This design was run with a modified .lib file in place of the original IHP SG13G2 PDK's. Gate delays, capacitances and power were changed (see the excerpt below), so these are not the results of the original IHP SG13G2. The PDK's .lef, .gds and wire RC files are unchanged.

==> config.mk <==
export PLATFORM = ihp-sg13g2
export DESIGN_NAME = pipelined_adder
export DESIGN_NICKNAME = d
export VERILOG_FILES = /design/src/rtl/pipelined_adder_pkg.sv /design/src/rtl/adder_chunk.sv /design/src/rtl/pipelined_adder.sv
export SDC_FILE = /design/constraint.sdc
export NUM_CORES = 1
export LEC_CHECK = 0
export BUFFER_PORTS_ARGS = -buffer_cell sg13g2_buf_2
export CAP_MARGIN = 20
export CELL_PAD_IN_SITES_DETAIL_PLACEMENT = 1
export CELL_PAD_IN_SITES_GLOBAL_PLACEMENT = 1
export CORE_MARGIN = 25
export CORE_UTILIZATION = 30
export DETAILED_ROUTE_END_ITERATION = 6
export LIB_FILES = /design/modified/sg13g2_stdcell_typ_1p20V_25C.lib
export PLACE_DENSITY = 0.6
export SYNTH_ARGS = -nofsm -noshare
export SYNTH_HDL_FRONTEND = slang
export SYNTH_SLANG_ARGS = --single-unit
==> constraint.sdc <==
create_clock -name CLK -period 5 [get_ports CLK]
set_input_delay 0.75 -clock CLK [delete_from_list [all_inputs] [get_ports CLK]]
set_output_delay 0.75 -clock CLK [all_outputs]
set_load 0.005 [all_outputs]
==> src/rtl/pipelined_adder_pkg.sv <==
// -----------------------------------------------------------------------------
// pipelined_adder_pkg
//   Shared elaboration-time helpers for the pipelined add/subtract unit.
//   chunk_w   : number of operand bits resolved by one pipeline stage.
//   params_ok : legality of a WIDTH/STAGES pairing. STAGES must lie in
//               1..WIDTH and must divide WIDTH evenly.
//   The per-stage payload struct is declared inside pipelined_adder because its
//   field widths follow that module's WIDTH parameter.
// -----------------------------------------------------------------------------
package pipelined_adder_pkg;

    // Bits resolved per stage.
    function automatic int chunk_w(input int width, input int stages);
        return width / stages;
    endfunction

    // A pairing is legal when every stage gets the same non-zero slice.
    function automatic bit params_ok(input int width, input int stages);
        return (stages >= 32'sd1) && (stages <= width) && ((width % stages) == 32'sd0);
    endfunction

endpackage

==> src/rtl/adder_chunk.sv <==
// -----------------------------------------------------------------------------
// adder_chunk
//   Combinational CHUNK-bit ripple of full-adder cells.
//   Ports:
//     a_i, b_i  [CHUNK] operand slices (b_i is already inverted for subtract)
//     c_i       [1]     carry into bit 0
//     s_o       [CHUNK] sum slice
//     c_o       [1]     carry out of the top bit
//     cmsb_o    [1]     carry into the top bit (feeds the signed-overflow test)
// -----------------------------------------------------------------------------
module adder_chunk
    import pipelined_adder_pkg::*;
#(
    parameter int CHUNK = 4
) (
    input  logic [CHUNK-1:0] a_i,
    input  logic [CHUNK-1:0] b_i,
    input  logic             c_i,
    output logic [CHUNK-1:0] s_o,
    output logic             c_o,
    output logic             cmsb_o
);

    // c_s[i] is the carry into bit i; c_s[CHUNK] leaves the slice.
    logic [CHUNK:0] c_s;

    // Full-adder cells chained bit by bit.
    always_comb begin
        c_s    = '0;
        s_o    = '0;
        c_s[0] = c_i;
        for (int i = 32'sd0; i < CHUNK; i++) begin
            s_o[i]   = a_i[i] ^ b_i[i] ^ c_s[i];
            c_s[i+1] = (a_i[i] & b_i[i]) | (c_s[i] & (a_i[i] ^ b_i[i]));
        end
    end

    assign c_o    = c_s[CHUNK];
    assign cmsb_o = c_s[CHUNK-1];

endmodule

==> src/rtl/pipelined_adder.sv <==
// -----------------------------------------------------------------------------
// pipelined_adder
//   WIDTH-bit add/subtract unit. It is split into STAGES registered ripple
//   chunks and uses valid/ready flow control with per-stage backpressure.
//   An empty stage always accepts a beat, so gaps in the pipeline collapse.
//   Ports:
//     CLK, ASYNCRESET   clock (rising edge), asynchronous active-high reset
//     in_valid/in_ready operand handshake
//     a, b   [WIDTH]    operands
//     cin               carry-in (add) / borrow-in (sub)
//     sub               0: a+b+cin, 1: a-b-cin
//     out_valid/out_ready result handshake
//     sum    [WIDTH]    result modulo 2^WIDTH
//     cout              carry out of MSB (sub: 1 = no borrow)
//     overflow          signed overflow
// -----------------------------------------------------------------------------
module pipelined_adder
    import pipelined_adder_pkg::*;
#(
    parameter int WIDTH  = 16,
    parameter int STAGES = 4
) (
    input  logic             CLK,
    input  logic             ASYNCRESET,
    input  logic             in_valid,
    output logic             in_ready,
    input  logic [WIDTH-1:0] a,
    input  logic [WIDTH-1:0] b,
    input  logic             cin,
    input  logic             sub,
    output logic             out_valid,
    input  logic             out_ready,
    output logic [WIDTH-1:0] sum,
    output logic             cout,
    output logic             overflow
);

    localparam int CHUNK = chunk_w(WIDTH, STAGES);

    if (!params_ok(WIDTH, STAGES)) begin : g_bad_params
        $fatal(1, "pipelined_adder: STAGES must divide WIDTH and lie in 1..WIDTH");
    end

    // Payload carried between stages. Operand fields keep only the slices that
    // are still waiting to be added; consumed slices are cleared.
    typedef struct packed {
        logic [WIDTH-1:0] a_hi;
        logic [WIDTH-1:0] b_hi;
        logic [WIDTH-1:0] sum_lo;
        logic             carry;
        logic             cmsb;
    } stage_pl_t;

    logic [STAGES-1:0] v_s;              // valid bit of each stage register
    logic [STAGES:0]   ld_s;             // stage k may load this cycle
    stage_pl_t         pl_s [STAGES];    // registered payload of each stage
    stage_pl_t         pl_in_s;          // effective operands entering stage 0
    logic              unused_operands_s;

    // Load-enable chain: an empty stage always loads, and a full stage loads
    // only when its content moves on downstream. The chain starts at out_ready,
    // so in_ready depends on out_ready and never on in_valid.
    always_comb begin
        ld_s         = '0;
        ld_s[STAGES] = out_ready;
        for (int k = STAGES - 32'sd1; k >= 32'sd0; k--) begin
            ld_s[k] = !v_s[k] || ld_s[k+1];
        end
    end

    // Subtract is handled as a + ~b + ~cin.
    always_comb begin
        pl_in_s       = '0;
        pl_in_s.a_hi  = a;
        pl_in_s.b_hi  = sub ? ~b : b;
        pl_in_s.carry = sub ? ~cin : cin;
    end

    assign in_ready = ld_s[0];

    for (genvar k = 0; k < STAGES; k++) begin : g_stage
        stage_pl_t        up_s;
        stage_pl_t        pl_d;
        stage_pl_t        pl_q;
        logic             up_valid_s;
        logic             v_q;
        logic [CHUNK-1:0] s_s;
        logic             co_s;
        logic             cm_s;

        if (k == 0) begin : g_first
            assign up_s       = pl_in_s;
            assign up_valid_s = in_valid;
        end else begin : g_next
            assign up_s       = pl_s[k-1];
            assign up_valid_s = v_s[k-1];
        end

        adder_chunk #(
            .CHUNK (CHUNK)
        ) u_chunk (
            .a_i    (up_s.a_hi[k*CHUNK +: CHUNK]),
            .b_i    (up_s.b_hi[k*CHUNK +: CHUNK]),
            .c_i    (up_s.carry),
            .s_o    (s_s),
            .c_o    (co_s),
            .cmsb_o (cm_s)
        );

        // Merge this stage's resolved slice into the payload and clear the consumed operand bits.
        always_comb begin
            pl_d                            = up_s;
            pl_d.a_hi[k*CHUNK +: CHUNK]     = '0;
            pl_d.b_hi[k*CHUNK +: CHUNK]     = '0;
            pl_d.sum_lo[k*CHUNK +: CHUNK]   = s_s;
            pl_d.carry                      = co_s;
            pl_d.cmsb                       = cm_s;
        end

        // Stage register: cleared by reset, loaded whenever the handshake chain allows it.
        always_ff @(posedge CLK or posedge ASYNCRESET) begin
            if (ASYNCRESET) begin
                v_q  <= 1'b0;
                pl_q <= '0;
            end else if (ld_s[k]) begin
                v_q  <= up_valid_s;
                pl_q <= pl_d;
            end
        end

        assign v_s[k]  = v_q;
        assign pl_s[k] = pl_q;
    end

    // The last stage's operand fields have no consumer. Every slice has been
    // cleared by then, so these fields only ever hold zeros.
    assign unused_operands_s = ^{pl_s[STAGES-1].a_hi, pl_s[STAGES-1].b_hi};

    assign out_valid = v_s[STAGES-1];
    assign sum       = pl_s[STAGES-1].sum_lo;
    assign cout      = pl_s[STAGES-1].carry;
    assign overflow  = pl_s[STAGES-1].carry ^ pl_s[STAGES-1].cmsb;

endmodule

==> ihp-sg13g2_excerpts/config.mk <==
# From ihp-sg13g2/config.mk (excerpt)
# The design's config.mk overrides what is set with ?=.
export DONT_USE_CELLS += \
sg13g2_lgcp_1 \
sg13g2_sighold \
sg13g2_slgcp_1 \
sg13g2_dfrbp_2
export CORE_MARGIN ?= 17.5
export PLACE_DENSITY ?= 0.65
export MIN_ROUTING_LAYER    ?= Metal2
export MAX_ROUTING_LAYER    ?= Metal5
==> ihp-sg13g2_excerpts/tech.lef <==
# From ihp-sg13g2/lef/sg13g2_tech.lef (excerpt)
LAYER Metal2
  TYPE ROUTING ;
  DIRECTION VERTICAL ;
  PITCH 0.48 ;
  WIDTH 0.20 ;
END Metal2
LAYER Metal3
  TYPE ROUTING ;
  DIRECTION HORIZONTAL ;
  PITCH 0.42 ;
  WIDTH 0.20 ;
END Metal3
LAYER Metal4
  TYPE ROUTING ;
  DIRECTION VERTICAL ;
  PITCH 0.48 ;
  WIDTH 0.20 ;
END Metal4
LAYER Metal5
  TYPE ROUTING ;
  DIRECTION HORIZONTAL ;
  PITCH 0.42 ;
  WIDTH 0.20 ;
END Metal5
# From ihp-sg13g2/lef/sg13g2_stdcell.lef (excerpt)
SITE CoreSite
  CLASS CORE ;
  SIZE 0.48 BY 3.78 ;
END CoreSite
==> ihp-sg13g2_excerpts/setRC.tcl <==
# From ihp-sg13g2/setRC.tcl (excerpt)
# kohm/um and pF/um, for estimates until the routed wires are extracted.
set_layer_rc -layer Metal2 -resistance 2.53519E-03 -capacitance 1.69121E-04
set_layer_rc -layer Metal3 -resistance 1.54329E-03 -capacitance 1.82832E-04
set_layer_rc -layer Metal4 -resistance 6.31424E-04 -capacitance 1.66454E-04
set_layer_rc -layer Metal5 -resistance 6.84051E-04 -capacitance 8.57431E-05
set_wire_rc -signal -resistance 2.07259E-03 -capacitance 1.73072E-04
set_wire_rc -clock -resistance 2.48603E-03 -capacitance 1.44812E-04
==> ihp-sg13g2_excerpts/modified/cells.lib <==
/* modified .lib (not the original values) */
/* Excerpt of the modified library that the flow read. Cells: for some kinds of gate, the type with
   the most instances after synthesis of the first run. Some cells of the worst setup path after
   layout of the first run are included. Delay tables are given for some arcs of that path, cut to
   the rows and columns near its slews and loads. The other tables are samples, cut to their first
   index points. Everything else is left out. */
/* /design/modified/sg13g2_stdcell_typ_1p20V_25C.lib (modified) */
library (sg13g2_stdcell_typ_1p20V_25C) {
  delay_model : table_lookup;
  capacitive_load_unit (1,pf);
  leakage_power_unit : "1pW";
  time_unit : "1ns";
  voltage_unit : "1V";
  input_threshold_pct_fall : 50;
  input_threshold_pct_rise : 50;
  nom_voltage : 1.2;
  output_threshold_pct_fall : 50;
  output_threshold_pct_rise : 50;
  slew_lower_threshold_pct_fall : 20;
  slew_lower_threshold_pct_rise : 20;
  slew_upper_threshold_pct_fall : 80;
  slew_upper_threshold_pct_rise : 80;
  power_lut_template (POWER_7x7ds1) {
    variable_1 : input_transition_time;
    variable_2 : total_output_net_capacitance;
  }
  lu_table_template (TIMING_DELAY_7x7ds1) {
    variable_1 : input_net_transition;
    variable_2 : total_output_net_capacitance;
  }
  power_lut_template (passive_POWER_7x1ds1) {
    variable_1 : input_transition_time;
  }
  cell (sg13g2_a21oi_1) {
    area : 9.072;
    cell_leakage_power : 83.5682;
    pin (Y) {
      direction : "output";
      function : "!((A1*A2)+B1)";
      max_capacitance : 0.3;
      timing () {
        related_pin : "A1";
        timing_sense : negative_unate;
        timing_type : combinational;
        cell_rise (TIMING_DELAY_7x7ds1) {
          index_1 ("0.0186, 0.0966");
          index_2 ("0.001, 0.0234");
          values ( \
            "0.0562922, 0.214444", \
            "0.0871774, 0.253394" \
          );
        }
      }
    }
    pin (A1) {
      direction : "input";
      capacitance : 0.00274267;
      rise_capacitance : 0.00271719;
      fall_capacitance : 0.00276815;
    }
    pin (A2) {
      direction : "input";
      capacitance : 0.00277504;
      rise_capacitance : 0.0028172;
      fall_capacitance : 0.00273288;
    }
    pin (B1) {
      direction : "input";
      capacitance : 0.00261924;
      rise_capacitance : 0.00268341;
      fall_capacitance : 0.00255509;
    }
  }
  cell (sg13g2_and2_1) {
    area : 9.072;
    cell_leakage_power : 118.345;
    pin (X) {
      direction : "output";
      function : "(A*B)";
      max_capacitance : 0.3;
      timing () {
        related_pin : "A";
        timing_sense : positive_unate;
        timing_type : combinational;
        cell_rise (TIMING_DELAY_7x7ds1) {
          index_1 ("0.0186, 0.0966");
          index_2 ("0.001, 0.0234");
          values ( \
            "0.052375, 0.106715", \
            "0.0778049, 0.132914" \
          );
        }
      }
    }
    pin (A) {
      direction : "input";
      capacitance : 0.00249171;
      rise_capacitance : 0.00249348;
      fall_capacitance : 0.00248993;
    }
    pin (B) {
      direction : "input";
      capacitance : 0.0024854;
      rise_capacitance : 0.00253771;
      fall_capacitance : 0.00243309;
    }
  }
  cell (sg13g2_buf_1) {
    area : 7.2576;
    cell_leakage_power : 82.7377;
    pin (X) {
      direction : "output";
      function : "A";
      max_capacitance : 0.3;
    }
    pin (A) {
      direction : "input";
      capacitance : 0.00255763;
      rise_capacitance : 0.00259078;
      fall_capacitance : 0.00252448;
    }
  }
  cell (sg13g2_buf_2) {
    area : 9.072;
    pin (X) {
      direction : "output";
      function : "A";
      max_capacitance : 0.6;
      timing () {
        related_pin : "A";
        timing_sense : positive_unate;
        timing_type : combinational;
        cell_fall (TIMING_DELAY_7x7ds1) {
          index_1 ("0.0186, 0.0966, 0.174");
          index_2 ("0.001, 0.0468");
          values ( \
            "0.0500591, 0.100506", \
            "0.0798095, 0.131322", \
            "0.0993692, 0.152444" \
          );
        }
      }
    }
    pin (A) {
      direction : "input";
      capacitance : 0.00295976;
      rise_capacitance : 0.00300919;
      fall_capacitance : 0.00291034;
    }
  }
  cell (sg13g2_dfrbpq_1) {
    area : 48.9888;
    cell_leakage_power : 352.256;
    pin (Q) {
      direction : "output";
      function : "IQ";
      max_capacitance : 0.3;
      timing () {
        related_pin : "CLK";
        timing_sense : non_unate;
        timing_type : rising_edge;
        cell_rise (TIMING_DELAY_7x7ds1) {
          index_1 ("0.0186, 0.0966");
          index_2 ("0.001, 0.0234");
          values ( \
            "0.193827, 0.274729", \
            "0.240415, 0.32203" \
          );
        }
      }
    }
    pin (CLK) {
      direction : "input";
      capacitance : 0.0034898;
      rise_capacitance : 0.00374138;
      fall_capacitance : 0.00319628;
      internal_power () {
        rise_power (passive_POWER_7x1ds1) {
          index_1 ("0.0186, 0.0966");
          values ( \
            "0.00883744, 0.0085284" \
          );
        }
      }
    }
    pin (D) {
      direction : "input";
      capacitance : 0.00178872;
      rise_capacitance : 0.00177601;
      fall_capacitance : 0.00180145;
    }
    pin (RESET_B) {
      direction : "input";
      capacitance : 0.00640919;
      rise_capacitance : 0.0064217;
      fall_capacitance : 0.00639876;
    }
    ff (IQ,IQN) {
      clear : "RESET_B'";
      clocked_on : "CLK";
      next_state : "D";
    }
  }
  cell (sg13g2_inv_1) {
    area : 5.4432;
    cell_leakage_power : 51.6626;
    pin (Y) {
      direction : "output";
      function : "!(A)";
      max_capacitance : 0.3;
    }
    pin (A) {
      direction : "input";
      capacitance : 0.00272408;
      rise_capacitance : 0.00277324;
      fall_capacitance : 0.00267492;
    }
  }
  cell (sg13g2_inv_2) {
    area : 7.2576;
    pin (Y) {
      direction : "output";
      function : "!(A)";
      max_capacitance : 0.6;
      timing () {
        related_pin : "A";
        timing_sense : negative_unate;
        timing_type : combinational;
        cell_fall (TIMING_DELAY_7x7ds1) {
          index_1 ("0.3294, 0.6408");
          index_2 ("0.001, 0.0468");
          values ( \
            "0.0420676, 0.157463", \
            "0.0536612, 0.215888" \
          );
        }
      }
    }
    pin (A) {
      direction : "input";
      capacitance : 0.00539114;
      rise_capacitance : 0.00548758;
      fall_capacitance : 0.00529468;
    }
  }
  cell (sg13g2_mux2_1) {
    area : 18.144;
    cell_leakage_power : 157.657;
    pin (X) {
      direction : "output";
      function : "(!S*A0)+(S*A1)";
      max_capacitance : 0.3;
      timing () {
        related_pin : "A0";
        timing_sense : positive_unate;
        timing_type : combinational;
        cell_rise (TIMING_DELAY_7x7ds1) {
          index_1 ("0.0186, 0.0966");
          index_2 ("0.001, 0.0234");
          values ( \
            "0.0738744, 0.139909", \
            "0.107082, 0.173428" \
          );
        }
      }
      internal_power () {
        related_pin : "S";
        rise_power (POWER_7x7ds1) {
          index_1 ("0.0186, 0.0966");
          index_2 ("0.001, 0.0234, 0.039");
          values ( \
            "0.008986, 0.0093628, 0.00939002", \
            "0.00889558, 0.00925326, 0.00931108" \
          );
        }
      }
    }
    pin (A0) {
      direction : "input";
      capacitance : 0.00264152;
      rise_capacitance : 0.00268186;
      fall_capacitance : 0.00260118;
    }
    pin (A1) {
      direction : "input";
      capacitance : 0.00274038;
      rise_capacitance : 0.00278056;
      fall_capacitance : 0.0027002;
    }
    pin (S) {
      direction : "input";
      capacitance : 0.00479779;
      rise_capacitance : 0.00484176;
      fall_capacitance : 0.00475383;
    }
  }
  cell (sg13g2_nand2_1) {
    area : 7.2576;
    cell_leakage_power : 48.7474;
    pin (Y) {
      direction : "output";
      function : "!(A*B)";
      max_capacitance : 0.3;
    }
    pin (A) {
      direction : "input";
      capacitance : 0.00308795;
      rise_capacitance : 0.00313257;
      fall_capacitance : 0.00304332;
    }
    pin (B) {
      direction : "input";
      capacitance : 0.00318659;
      rise_capacitance : 0.00331275;
      fall_capacitance : 0.00306041;
    }
  }
  cell (sg13g2_nand3b_1) {
    area : 12.7008;
    pin (Y) {
      direction : "output";
      function : "!(!A_N*B*C)";
      max_capacitance : 0.3;
      timing () {
        related_pin : "A_N";
        timing_sense : positive_unate;
        timing_type : combinational;
        cell_fall (TIMING_DELAY_7x7ds1) {
          index_1 ("0.0186, 0.0966");
          index_2 ("0.001, 0.0234, 0.039");
          values ( \
            "0.0951851, 0.267571, 0.384222", \
            "0.134636, 0.307046, 0.424031" \
          );
        }
      }
    }
    pin (A_N) {
      direction : "input";
      capacitance : 0.00237814;
      rise_capacitance : 0.0024102;
      fall_capacitance : 0.00234607;
    }
    pin (B) {
      direction : "input";
      capacitance : 0.00318121;
      rise_capacitance : 0.00329431;
      fall_capacitance : 0.0030681;
    }
    pin (C) {
      direction : "input";
      capacitance : 0.00319913;
      rise_capacitance : 0.00332893;
      fall_capacitance : 0.00306933;
    }
  }
  cell (sg13g2_nor2_1) {
    area : 7.2576;
    cell_leakage_power : 54.7295;
    pin (Y) {
      direction : "output";
      function : "!(A+B)";
      max_capacitance : 0.3;
    }
    pin (A) {
      direction : "input";
      capacitance : 0.00340556;
      rise_capacitance : 0.00337364;
      fall_capacitance : 0.00343748;
    }
    pin (B) {
      direction : "input";
      capacitance : 0.00326935;
      rise_capacitance : 0.0033519;
      fall_capacitance : 0.00318678;
    }
  }
  cell (sg13g2_nor3_2) {
    area : 16.3296;
    pin (Y) {
      direction : "output";
      function : "!(A+B+C)";
      max_capacitance : 0.6;
      timing () {
        related_pin : "C";
        timing_sense : negative_unate;
        timing_type : combinational;
        cell_rise (TIMING_DELAY_7x7ds1) {
          index_1 ("0.174, 0.3294");
          index_2 ("0.001, 0.0468, 0.078");
          values ( \
            "0.104739, 0.39181, 0.564176", \
            "0.129235, 0.46601, 0.643606" \
          );
        }
      }
    }
    pin (A) {
      direction : "input";
      capacitance : 0.00645085;
      rise_capacitance : 0.00637718;
      fall_capacitance : 0.00652453;
    }
    pin (B) {
      direction : "input";
      capacitance : 0.00644202;
      rise_capacitance : 0.00644017;
      fall_capacitance : 0.00644385;
    }
    pin (C) {
      direction : "input";
      capacitance : 0.00624047;
      rise_capacitance : 0.00643233;
      fall_capacitance : 0.0060486;
    }
  }
  cell (sg13g2_o21ai_1) {
    area : 9.072;
    cell_leakage_power : 102.578;
    pin (Y) {
      direction : "output";
      function : "!((A1+A2)*B1)";
      max_capacitance : 0.3;
      timing () {
        related_pin : "A1";
        timing_sense : negative_unate;
        timing_type : combinational;
        cell_rise (TIMING_DELAY_7x7ds1) {
          index_1 ("0.0186, 0.0966");
          index_2 ("0.001, 0.0234, 0.039");
          values ( \
            "0.0581521, 0.194555, 0.287956", \
            "0.082953, 0.222748, 0.316395" \
          );
        }
      }
    }
    pin (A1) {
      direction : "input";
      capacitance : 0.00438302;
      rise_capacitance : 0.00450343;
      fall_capacitance : 0.0042626;
    }
    pin (A2) {
      direction : "input";
      capacitance : 0.00434278;
      rise_capacitance : 0.0045858;
      fall_capacitance : 0.00409976;
    }
    pin (B1) {
      direction : "input";
      capacitance : 0.00417252;
      rise_capacitance : 0.00428951;
      fall_capacitance : 0.00405553;
    }
  }
  cell (sg13g2_or2_1) {
    area : 9.072;
    cell_leakage_power : 44.809;
    pin (X) {
      direction : "output";
      function : "(A+B)";
      max_capacitance : 0.3;
      timing () {
        related_pin : "A";
        timing_sense : positive_unate;
        timing_type : combinational;
        cell_rise (TIMING_DELAY_7x7ds1) {
          index_1 ("0.0186, 0.0966, 0.174");
          index_2 ("0.001, 0.0234, 0.039");
          values ( \
            "0.0462207, 0.10032, 0.135935", \
            "0.0766949, 0.131223, 0.166881", \
            "0.0963475, 0.151588, 0.187213" \
          );
        }
      }
    }
    pin (A) {
      direction : "input";
      capacitance : 0.00269094;
      rise_capacitance : 0.00268064;
      fall_capacitance : 0.00270123;
    }
    pin (B) {
      direction : "input";
      capacitance : 0.00250386;
      rise_capacitance : 0.00256037;
      fall_capacitance : 0.00244734;
    }
  }
  cell (sg13g2_xnor2_1) {
    area : 14.5152;
    cell_leakage_power : 81.8021;
    pin (Y) {
      direction : "output";
      function : "!(A^B)";
      max_capacitance : 0.3;
      timing () {
        related_pin : "A";
        timing_sense : non_unate;
        timing_type : combinational;
        cell_rise (TIMING_DELAY_7x7ds1) {
          index_1 ("0.0186, 0.0966");
          index_2 ("0.001, 0.0234");
          values ( \
            "0.070171, 0.240475", \
            "0.1057, 0.281972" \
          );
        }
      }
      internal_power () {
        related_pin : "B";
        rise_power (POWER_7x7ds1) {
          index_1 ("0.0186, 0.0966");
          index_2 ("0.001, 0.0234");
          values ( \
            "0.00668191, 0.00665414", \
            "0.00639867, 0.0065311" \
          );
        }
      }
    }
    pin (A) {
      direction : "input";
      capacitance : 0.00573423;
      rise_capacitance : 0.00576808;
      fall_capacitance : 0.00570037;
    }
    pin (B) {
      direction : "input";
      capacitance : 0.00519008;
      rise_capacitance : 0.0052118;
      fall_capacitance : 0.00516835;
    }
  }
}
Results with the modified .lib:
# Cells and area after synthesis of the first run, for the excerpt's cell types
# cell_type n total_area_um2
set synth_cell_usage {}
lappend synth_cell_usage {dfrbpq_1 97 4751.9}
lappend synth_cell_usage {mux2_1 62 1124.9}
lappend synth_cell_usage {nand2_1 40 290.3}
lappend synth_cell_usage {buf_1 37 268.5}
lappend synth_cell_usage {o21ai_1 35 317.5}
lappend synth_cell_usage {xnor2_1 32 464.5}
lappend synth_cell_usage {nor2_1 19 137.9}
lappend synth_cell_usage {a21oi_1 12 108.9}
lappend synth_cell_usage {inv_1 11 59.9}
lappend synth_cell_usage {and2_1 7 63.5}
lappend synth_cell_usage {or2_1 6 54.4}
lappend synth_cell_usage {nand3b_1 3 38.1}
lappend synth_cell_usage {nor3_2 1 16.3}
lappend synth_cell_usage {inv_2 1 7.3}
lappend synth_cell_usage {{types not in the excerpt (13)} 60 676.5}
lappend synth_cell_usage {total 423 8380.4}

# Slew, load and delay along the final worst setup path of the first run
# With extracted wires. A load is pins plus wire; the timer also models wire resistance, so a delay can differ from the table's value at that load.
dict set report layout_launch {
  path_type {input to output}
  input_arrival_ns 0.7500
}
# cell_type pins edges input_wire_delay_ns input_transition_ns fanout load_cap_pF cell_delay_ns
set layout_arcs {}
lappend layout_arcs {buf_2 {A -> X} {fall -> fall} 0.0001 0.0002 3 0.0117 0.0547}
lappend layout_arcs {nand3b_1 {A_N -> Y} {fall -> fall} 0.0001 0.0243 2 0.0165 0.2170}
lappend layout_arcs {nor3_2 {C -> Y} {fall -> rise} 0.0004 0.2009 7 0.0368 0.3392}
lappend layout_arcs {inv_2 {A -> Y} {rise -> fall} 0.0008 0.3420 7 0.0330 0.1244}
lappend layout_arcs {buf_2 {A -> X} {fall -> fall} 0.0002 0.1002 1 0.0159 0.0973}
dict set report layout_capture {
  arrival_time_ns 1.5845
  required_ns 4.2500
  path_slack_ns 2.6655
}

Results with the modified .lib:
==> impl_metrics.json, run 1 <==
{
  "status": "complete, but fails checks",
  "violations": "fanout limit",
  "via_count": 3042,
  "drc": 0,
  "leakagePower_nw": 761,
  "grt_pass1_vias": 3383,
  "nFillCells": 1817,
  "syn_area_sq_mm": 0.00838,
  "cts_root_buffer": "buf_8",
  "final.min_clock_period_ns": 2.33,
  "seqPwrFrac": 0.488,
  "drv_cap": 0,
  "grt_pass1_wl_um": 22600,
  "slew_viol_final": 0,
  "power_mw": 2.37,
  "ys_warn_count": 1,
  "holdBufCountCts": 0,
  "num_rows": 43,
  "drv_fanout": 1,
  "syn_inst": 423,
  "ir_worst_vdd_v": 0.00227,
  "synth_area_leaders": "dfrbpq_1 57%, mux2_1 13%, xnor2_1 5.5%",
  "fin_skew_ns": 0.00328,
  "finalCritPeriodShare": 0.467,
  "firstDrtPassIters": 4,
  "dpl_cell_area_sq_mm": 0.00888,
  "dieArea_sq_mm": 0.0471,
  "synth_nets": 461,
  "synth_largest_area_cell": "dfrbpq_1",
  "gp_congestion": 0.500,
  "layout.nets": 535,
  "end_kind": "output pin",
  "finalHoldViolCount": 0,
  "cts_resized": 0,
  "grt_start_max_net_pins": 17,
  "crit_required_ns": 4.25,
  "synth_commonest_cells": "97 x dfrbpq_1, 62 x mux2_1, 40 x nand2_1",
  "syn_to_final_growth_pct": 17.5,
  "nWellTaps": 0,
  "intPower_mw": 1.84,
  "grt-ovfl-total": 0,
  "maxSlewHeadroom": 0.808,
  "dieWidth_um": 217,
  "synth_flop_cell": "dfrbpq_1",
  "setup_slack_ns": 2.67,
  "final_util": 0.364,
  "swShare": 0.225,
  "antenna_cells": 0,
  "cts.path.max_buffers": 2,
  "fmax_mhz": 428,
  "fin_area_sq_mm": 0.00985,
  "final_antenna_net_count": 0,
  "pre_cts_ws_ns": 2.63,
  "crit_arrival_ns": 1.58,
  "vias_per_cell": 5.96,
  "post-cts-setup-buffers": 0,
  "clk_pin_slew_ns": 0.02,
  "synth_seq_cells": 97,
  "antenna_found_initial": 0,
  "clk_latency_ns": 0.25,
  "drtIter0Drc": 96,
  "place_inst": 478,
  "power_density_mw_per_mm2": 241,
  "switching_power_mw": 0.534,
  "cts_tree": "built",
  "syn_avg_cell_area_sq_um": 19.8,
  "critPathLaunchType": "primary input",
  "die_y_um": 217,
  "hold-worst-slack_ns": 0.348,
  "stdcell_count": 510,
  "setup_violations": 0,
  "rsz0062_at_grt": "no",
  "synth_top_area_share": 0.567,
  "drive_gt1_frac": 0.178,
  "synth_cell_type_count": 27,
  "share_comb_of_total_power": 0.155,
  "ios": 58,
  "synth_most_common_cell": "dfrbpq_1",
  "numPortBuffers": 57,
  "grt.total_usage": 0.0421,
  "setup_tns_ns": 0,
  "h-tree-depth": 4,
  "cts_sinks": 97,
  "crit_type": "primary input to output pin",
  "numCtsBuffers": 17,
  "core_area_sq_mm": 0.0271,
  "detailed_place_hpwl_um": 11500,
  "clkPwrFrac": 0.357,
  "wl_per_cell_um": 28.3,
  "synth_sequential_area_ratio": 0.567,
  "hold_path_class": "flop to flop",
  "wirelength_um": 14400,
  "path_max_fanout": 7,
  "worst_slew_pin_slew_ns": 0.482,
  "start_util": 0.310
}
worst max-delay path, cell delays in order:
cell,delay [ns]
buf_2,0.05
nand3b_1,0.22
nor3_2,0.34
inv_2,0.12
buf_2,0.10
power groups by stage:
stage                     Clock (mW)  Combinational, mW  Sequential, mW
after floorplan                    0              0.285            1.13
after global placement             0              0.370            1.17
after detailed placement           0              0.377            1.17
after CTS                      0.862              0.379            1.17
after global routing           0.890              0.417            1.19
final                          0.847              0.368            1.16
placed cells by master, fill, tap and decap left out, drive strengths merged:
| cell | instances |
|---|---|
| dfrbpq | 97 |
| nand4 | 3 |
| nand2 | 40 |
| nor4 | 1 |
| or2 | 6 |
| a21oi | 12 |
| nand2b | 7 |
| inv | 12 |
| a221oi | 6 |
| mux2 | 62 |
| and3 | 1 |
| buf | 124 |
| or4 | 1 |
| and4 | 1 |
| a21o | 4 |
| nor3 | 5 |
| xnor2 | 32 |
| and2 | 7 |
| nand3b | 3 |
| xor2 | 9 |
| nand3 | 11 |
| a22oi | 8 |
| nor2b | 4 |
| nor2 | 19 |
| o21ai | 35 |
final timing paths:
| kind | from | end | slack [ns] | cells past startpoint |
|---|---|---|---|---|
| max in group asynchronous | ASYNCRESET | sum[11] | 3.49 | 5 |
| min in group asynchronous | ASYNCRESET | g_stage[1].pl_q[1] | 0.86 | 2 |
| hold / removal | g_stage[0].pl_q[33] | g_stage[0].pl_q[33] | 0.35 | 2 |
| setup / recovery | out_ready | in_ready | 2.67 | 5 |
| hold reg to reg | g_stage[0].pl_q[33] | g_stage[0].pl_q[33] | 0.35 | 2 |
| setup reg to reg | out_valid | g_stage[1].pl_q[3] | 3.22 | 6 |
final cells by class:
cell class / instances / area (sq um) / share of cell area
clock buffers: 32 / 967 / 0.0982
inverters: 12 / 67.1 / 0.00682
multi-input cells: 277 / 3290 / 0.334
flip-flops and latches: 97 / 4750 / 0.482
repair buffers: 92 / 771 / 0.0783
layer usage:
metal | global-route usage | up-vias | wire length (um)
Metal1 | - | 1678 | -
Metal2 | 0.0968 | 1358 | 7240
Metal3 | 0.0737 | 6 | 7190
Metal4 | 0 | 0 | 19
Metal5 | 0 | - | 0
cells by family (layout without fill, tap and decap cells):
family	Yosys count	in the layout	share of synthesized area
XOR/XNOR	41	41	0.0710
AND/OR/NAND/NOR	109	109	0.110
multiplexers	62	62	0.134
AO/OA/AOI/OAI	65	65	0.0777
flip-flops	97	97	0.567
buffers and inverters	49	136	0.0401
flip-flops by register name, summed over array words and instances, names as in the netlist:
register	flops
cout	1
g_stage.pl_q	76
g_stage.v_q	3
out_valid	1
sum	16
No activity file was read; power rests on OpenSTA's default activity.
==> run 2, diff against run 1 <==
==> constraint.sdc (replaced) <==
create_clock -name CLK -period 2.4 [get_ports CLK]
set_input_delay 0.36 -clock CLK [delete_from_list [all_inputs] [get_ports CLK]]
set_output_delay 0.36 -clock CLK [all_outputs]
set_load 0.005 [all_outputs]
Results with the modified .lib:
==> impl_metrics.json, run 2 (synthesis gave the netlist of run 1 again) <==
{
  "drv_fanout": 1,
  "worstReg2RegStart": "out_valid",
  "gp_congestion": 0.502,
  "ir_worst_vdd_v": 0.00418,
  "worst_slew_pin_slew_ns": 0.322,
  "grt_start_max_net_pins": 17,
  "hold_path_class": "primary input to flop",
  "end_kind": "output pin",
  "crit_type": "flop to output pin",
  "wl_metal2_um": 7040,
  "antenna_cells": 0,
  "registers.top_by_ff_count": "g_stage.pl_q",
  "holdBufCountCts": 0,
  "power_mw": 4.94,
  "antenna_found_initial": 0,
  "detailed_place_hpwl_um": 11300,
  "firstDrtPassIters": 4,
  "rsz0062_at_grt": "no",
  "cts_root_buffer": "buf_8",
  "leakagePower_nw": 759,
  "grt-ovfl-total": 0,
  "final_antenna_net_count": 0,
  "dieWidth_um": 217,
  "core_area_sq_mm": 0.0271,
  "critPathLaunchType": "flop",
  "r2r_end": "g_stage[0].pl_q[29]",
  "cts_sinks": 97,
  "final_util": 0.365,
  "setup_tns_ns": 0,
  "crit_required_ns": 2.04,
  "pre_cts_ws_ns": 0.795,
  "final_common_cell": "dfrbpq_1",
  "vias_per_cell": 5.84,
  "crit_end": "in_ready",
  "dr_wl_metal3_um": 6870,
  "via_count": 2994,
  "holdCritStartpoint": "a[15]",
  "syn_to_final_growth_pct": 17.8,
  "wirelength_um": 13900,
  "fmax_mhz": 626,
  "cts_resized": 0,
  "grt_pass1_vias": 3397,
  "power_density_mw_per_mm2": 500,
  "layout.nets": 538,
  "cts_tree": "built",
  "final_cell_mix": "97 x dfrbpq_1, 62 x mux2_1, 57 x buf_2",
  "drc": 0,
  "drv_cap": 0,
  "grt.total_usage": 0.0410,
  "r2r_cells": 6,
  "setup_violations": 0,
  "finalHoldViolCount": 0,
  "clk_latency_ns": 0.25,
  "h-tree-depth": 4,
  "dr_wl_metal4_um": 18,
  "r2r_slack_ns": 0.96,
  "drtIter0Drc": 93,
  "finalCritPeriodShare": 0.666,
  "numPortBuffers": 57,
  "dieArea_sq_mm": 0.0471,
  "startpoint": "out_valid",
  "grt_pass1_wl_um": 22200,
  "die_y_um": 217,
  "ios": 58,
  "wl_per_cell_um": 27.1,
  "maxSlewHeadroom": 0.872,
  "fin_skew_ns": 0.00657,
  "final.min_clock_period_ns": 1.60,
  "setup_slack_ns": 0.802,
  "path_max_fanout": 7,
  "status": "complete, but fails checks",
  "largest_register_ffs": 76,
  "slew_viol_final": 0,
  "clk_pin_slew_ns": 0.02,
  "violations": "fanout limit",
  "num_rows": 43,
  "cts.path.max_buffers": 2,
  "crit_arrival_ns": 1.24,
  "numCtsBuffers": 17,
  "post-cts-setup-buffers": 0,
  "start_util": 0.310,
  "drive_gt1_frac": 0.177,
  "nWellTaps": 0
}
run 2: cell types whose count changed in the layout (fill, tap and decap cells not counted):
| cell | before | now |
|---|---|---|
| buf_1 | 35 | 38 |
run 2: how the worst min path moves through the flow:
stage	to	slack, ns	cells past startpoint
after global routing	g_stage[0].pl_q[46]	0.27	2
after global placement	g_stage[1].v_q	0.34	2
after floorplan	sum[13]	0.32	2
after detailed placement	g_stage[1].v_q	0.34	2
final	g_stage[0].pl_q[49]	0.30	2
after CTS	g_stage[0].pl_q[49]	0.27	2
run 2: metrics by stage:
stage / std cells / hold WS [ns] / cell area (sq um)
floorplan: 423 / 0.323 / 8380
CTS: 513 / 0.272 / 9870
global route: 513 / 0.268 / 9870
finish: 513 / 0.297 / 9870
global placement: 481 / 0.342 / 8910
detailed placement: 481 / 0.342 / 8910
run 2: final cells by class:
class                      instances  area (sq um)
clock buffer                      32           967
fill                            1821         17200
inverter                          12          67.1
multi-input combinational        277          3290
sequential                        97          4750
timing repair buffer              95           793
run 2: metal layers:
metal | track usage | part of all wire | up-vias
Metal1 | - | - | 1681
Metal2 | 0.0923 | 0.51 | 1306
Metal3 | 0.0732 | 0.49 | 7
Metal4 | 0 | 0.0013 | 0
Metal5 | 0 | 0 | -
run 2: report_power, final:
| group | switching [mW] | internal [mW] |
|---|---|---|
| registers | 0.192 | 2.22 |
| logic | 0.349 | 0.418 |
| clock network | 0.562 | 1.19 |
| total | 1.10 | 3.83 |
run 2: worst max-delay path: stages, from the launching register on:
cell and delay, ns:
dfrbpq_1 0.26, nand3b_1 0.25, nor3_2 0.26, inv_2 0.12, buf_2 0.09
==> run 3, diff against run 2 <==
==> constraint.sdc (replaced) <==
create_clock -name CLK -period 1.66 [get_ports CLK]
set_input_delay 0.249 -clock CLK [delete_from_list [all_inputs] [get_ports CLK]]
set_output_delay 0.249 -clock CLK [all_outputs]
set_load 0.005 [all_outputs]
Results with the modified .lib:
==> impl_metrics.json, run 3 (synthesis gave the netlist of run 1 again) <==
{
  "clk_latency_ns": 0.25,
  "fin_area_sq_mm": 0.00992,
  "switching_power_mw": 1.61,
  "swShare": 0.224,
  "crit_slowest_cell": "dfrbpq_1",
  "nFillCells": 1818,
  "cp.depth": 5,
  "dr_wl_metal3_um": 6990,
  "cts_tree": "built",
  "use_metal3": 0.0746,
  "final_antenna_net_count": 0,
  "detailed_place_hpwl_um": 11400,
  "cts.path.max_buffers": 2,
  "wl_per_cell_um": 27.4,
  "wirelength_um": 14200,
  "ios": 58,
  "power_density_mw_per_mm2": 721,
  "drv_cap": 0,
  "clkPwrFrac": 0.355,
  "drv_fanout": 1,
  "drive_gt1_frac": 0.190,
  "setup_violations": 0,
  "grt_start_max_net_pins": 17,
  "core_area_sq_mm": 0.0271,
  "numPortBuffers": 57,
  "crit_required_ns": 1.41,
  "nWellTaps": 0,
  "final_cell_mix": "97 x dfrbpq_1, 62 x mux2_1, 62 x buf_2",
  "dpl_cell_area_sq_mm": 0.00895,
  "critPathLaunchType": "flop",
  "die_y_um": 217,
  "via_count": 3049,
  "rsz0062_at_grt": "no",
  "cts_sinks": 97,
  "cts_resized": 0,
  "final.min_clock_period_ns": 1.40,
  "cp_num_buf_inv": 3,
  "cts_root_buffer": "buf_8",
  "leakagePower_nw": 759,
  "holdBufCountCts": 0,
  "finalHoldViolCount": 0,
  "antenna_found_initial": 0,
  "gp_congestion": 0.492,
  "dieWidth_um": 217,
  "wl_metal2_um": 7110,
  "critPathMaxStageDelay_ns": 0.25,
  "layout.nets": 542,
  "worst_slew_pin_slew_ns": 0.316,
  "slew_viol_final": 0,
  "numCtsBuffers": 17,
  "hold_path_class": "primary input to flop",
  "hold_depth": 2,
  "syn_to_final_growth_pct": 18.4,
  "grt-ovfl-total": 0,
  "busiest_layer": "Metal2",
  "path_max_fanout": 7,
  "cp_top_family": "simple AND/OR/NAND/NOR gates",
  "violations": "fanout limit",
  "use_metal2": 0.0926,
  "status": "complete, but fails checks",
  "power_mw": 7.15,
  "setup_tns_ns": 0,
  "drtIter0Drc": 122,
  "pre_cts_ws_ns": 0.212,
  "place_inst": 485,
  "final_common_cell": "dfrbpq_1",
  "h-tree-depth": 4,
  "crit_type": "flop to output pin",
  "share_comb_of_total_power": 0.157,
  "intPower_mw": 5.55,
  "post-cts-setup-buffers": 0,
  "setup_slack_ns": 0.263,
  "drc": 0,
  "largest_register_ffs": 76,
  "use_metal4": 0,
  "clk_pin_slew_ns": 0.02,
  "start_util": 0.310,
  "grt_pass1_vias": 3503,
  "path_cells": "nand3b_1 > nor3_2 > inv_2 > buf_4 > buf_2",
  "dieArea_sq_mm": 0.0471,
  "stdcell_count": 517,
  "grt_pass1_wl_um": 22600,
  "antenna_cells": 0,
  "finalCritPeriodShare": 0.841,
  "registers.top_by_ff_count": "g_stage.pl_q",
  "grt.total_usage": 0.0414,
  "maxSlewHeadroom": 0.874,
  "crit_arrival_ns": 1.15,
  "r2r_cells": 7,
  "seqPwrFrac": 0.489,
  "dr_wl_metal4_um": 66,
  "fin_skew_ns": 0.00435,
  "ir_worst_vdd_v": 0.0143,
  "end_kind": "output pin",
  "num_rows": 43,
  "fmax_mhz": 716,
  "vias_per_cell": 5.90,
  "firstDrtPassIters": 4
}
[run 3: cell types whose count changed in the layout (fill, tap and decap cells not counted)]
cell / delta
inv_2: +1
inv_1: -1
buf_2: +5
buf_1: -2
buf_4: +1
[run 3: path summary, 6_finish.rpt]
check | start | endpoint | slack [ns]
worst max-delay path | out_valid | in_ready | 0.26
worst min-delay path | a[5] | g_stage[0].pl_q[39] | 0.19
worst max register to register | out_valid | g_stage[0].pl_q[23] | 0.31
worst min register to register | g_stage[1].pl_q[6] | g_stage[1].pl_q[6] | 0.35
max in group asynchronous | ASYNCRESET | g_stage[0].pl_q[25] | 0.95
min in group asynchronous | ASYNCRESET | g_stage[1].pl_q[1] | 0.25
[run 3: area by class of cell]
class / count / area [sq um] / area share
sequential: 97 / 4750 / 0.479
timing repair buffer: 99 / 838 / 0.0845
clock buffer: 32 / 967 / 0.0975
multi-input combinational: 277 / 3290 / 0.332
inverter: 12 / 68.9 / 0.00695
[run 3: stage by stage]
step | hold slack, ns | utilization
CTS | 0.171 | 0.366
detailed placement | 0.347 | 0.331
global placement | 0.344 | 0.331
floorplan | 0.323 | -
finish | 0.188 | 0.366
global route | 0.161 | 0.366
[run 3: power by group through the flow]
stage,clock [mW],combinational [mW],sequential (mW)
after floorplan,0,0.858,3.41
after global placement,0,1.12,3.52
after detailed placement,0,1.14,3.54
after CTS,2.58,1.15,3.52
after global routing,2.67,1.26,3.58
final,2.54,1.12,3.50
[run 3: per-layer routing]
layer   vias to the layer above  part of all wire
Metal5                        -                 0
Metal2                     1349              0.50
Metal1                     1688                 -
Metal3                       12              0.49
Metal4                        0            0.0047
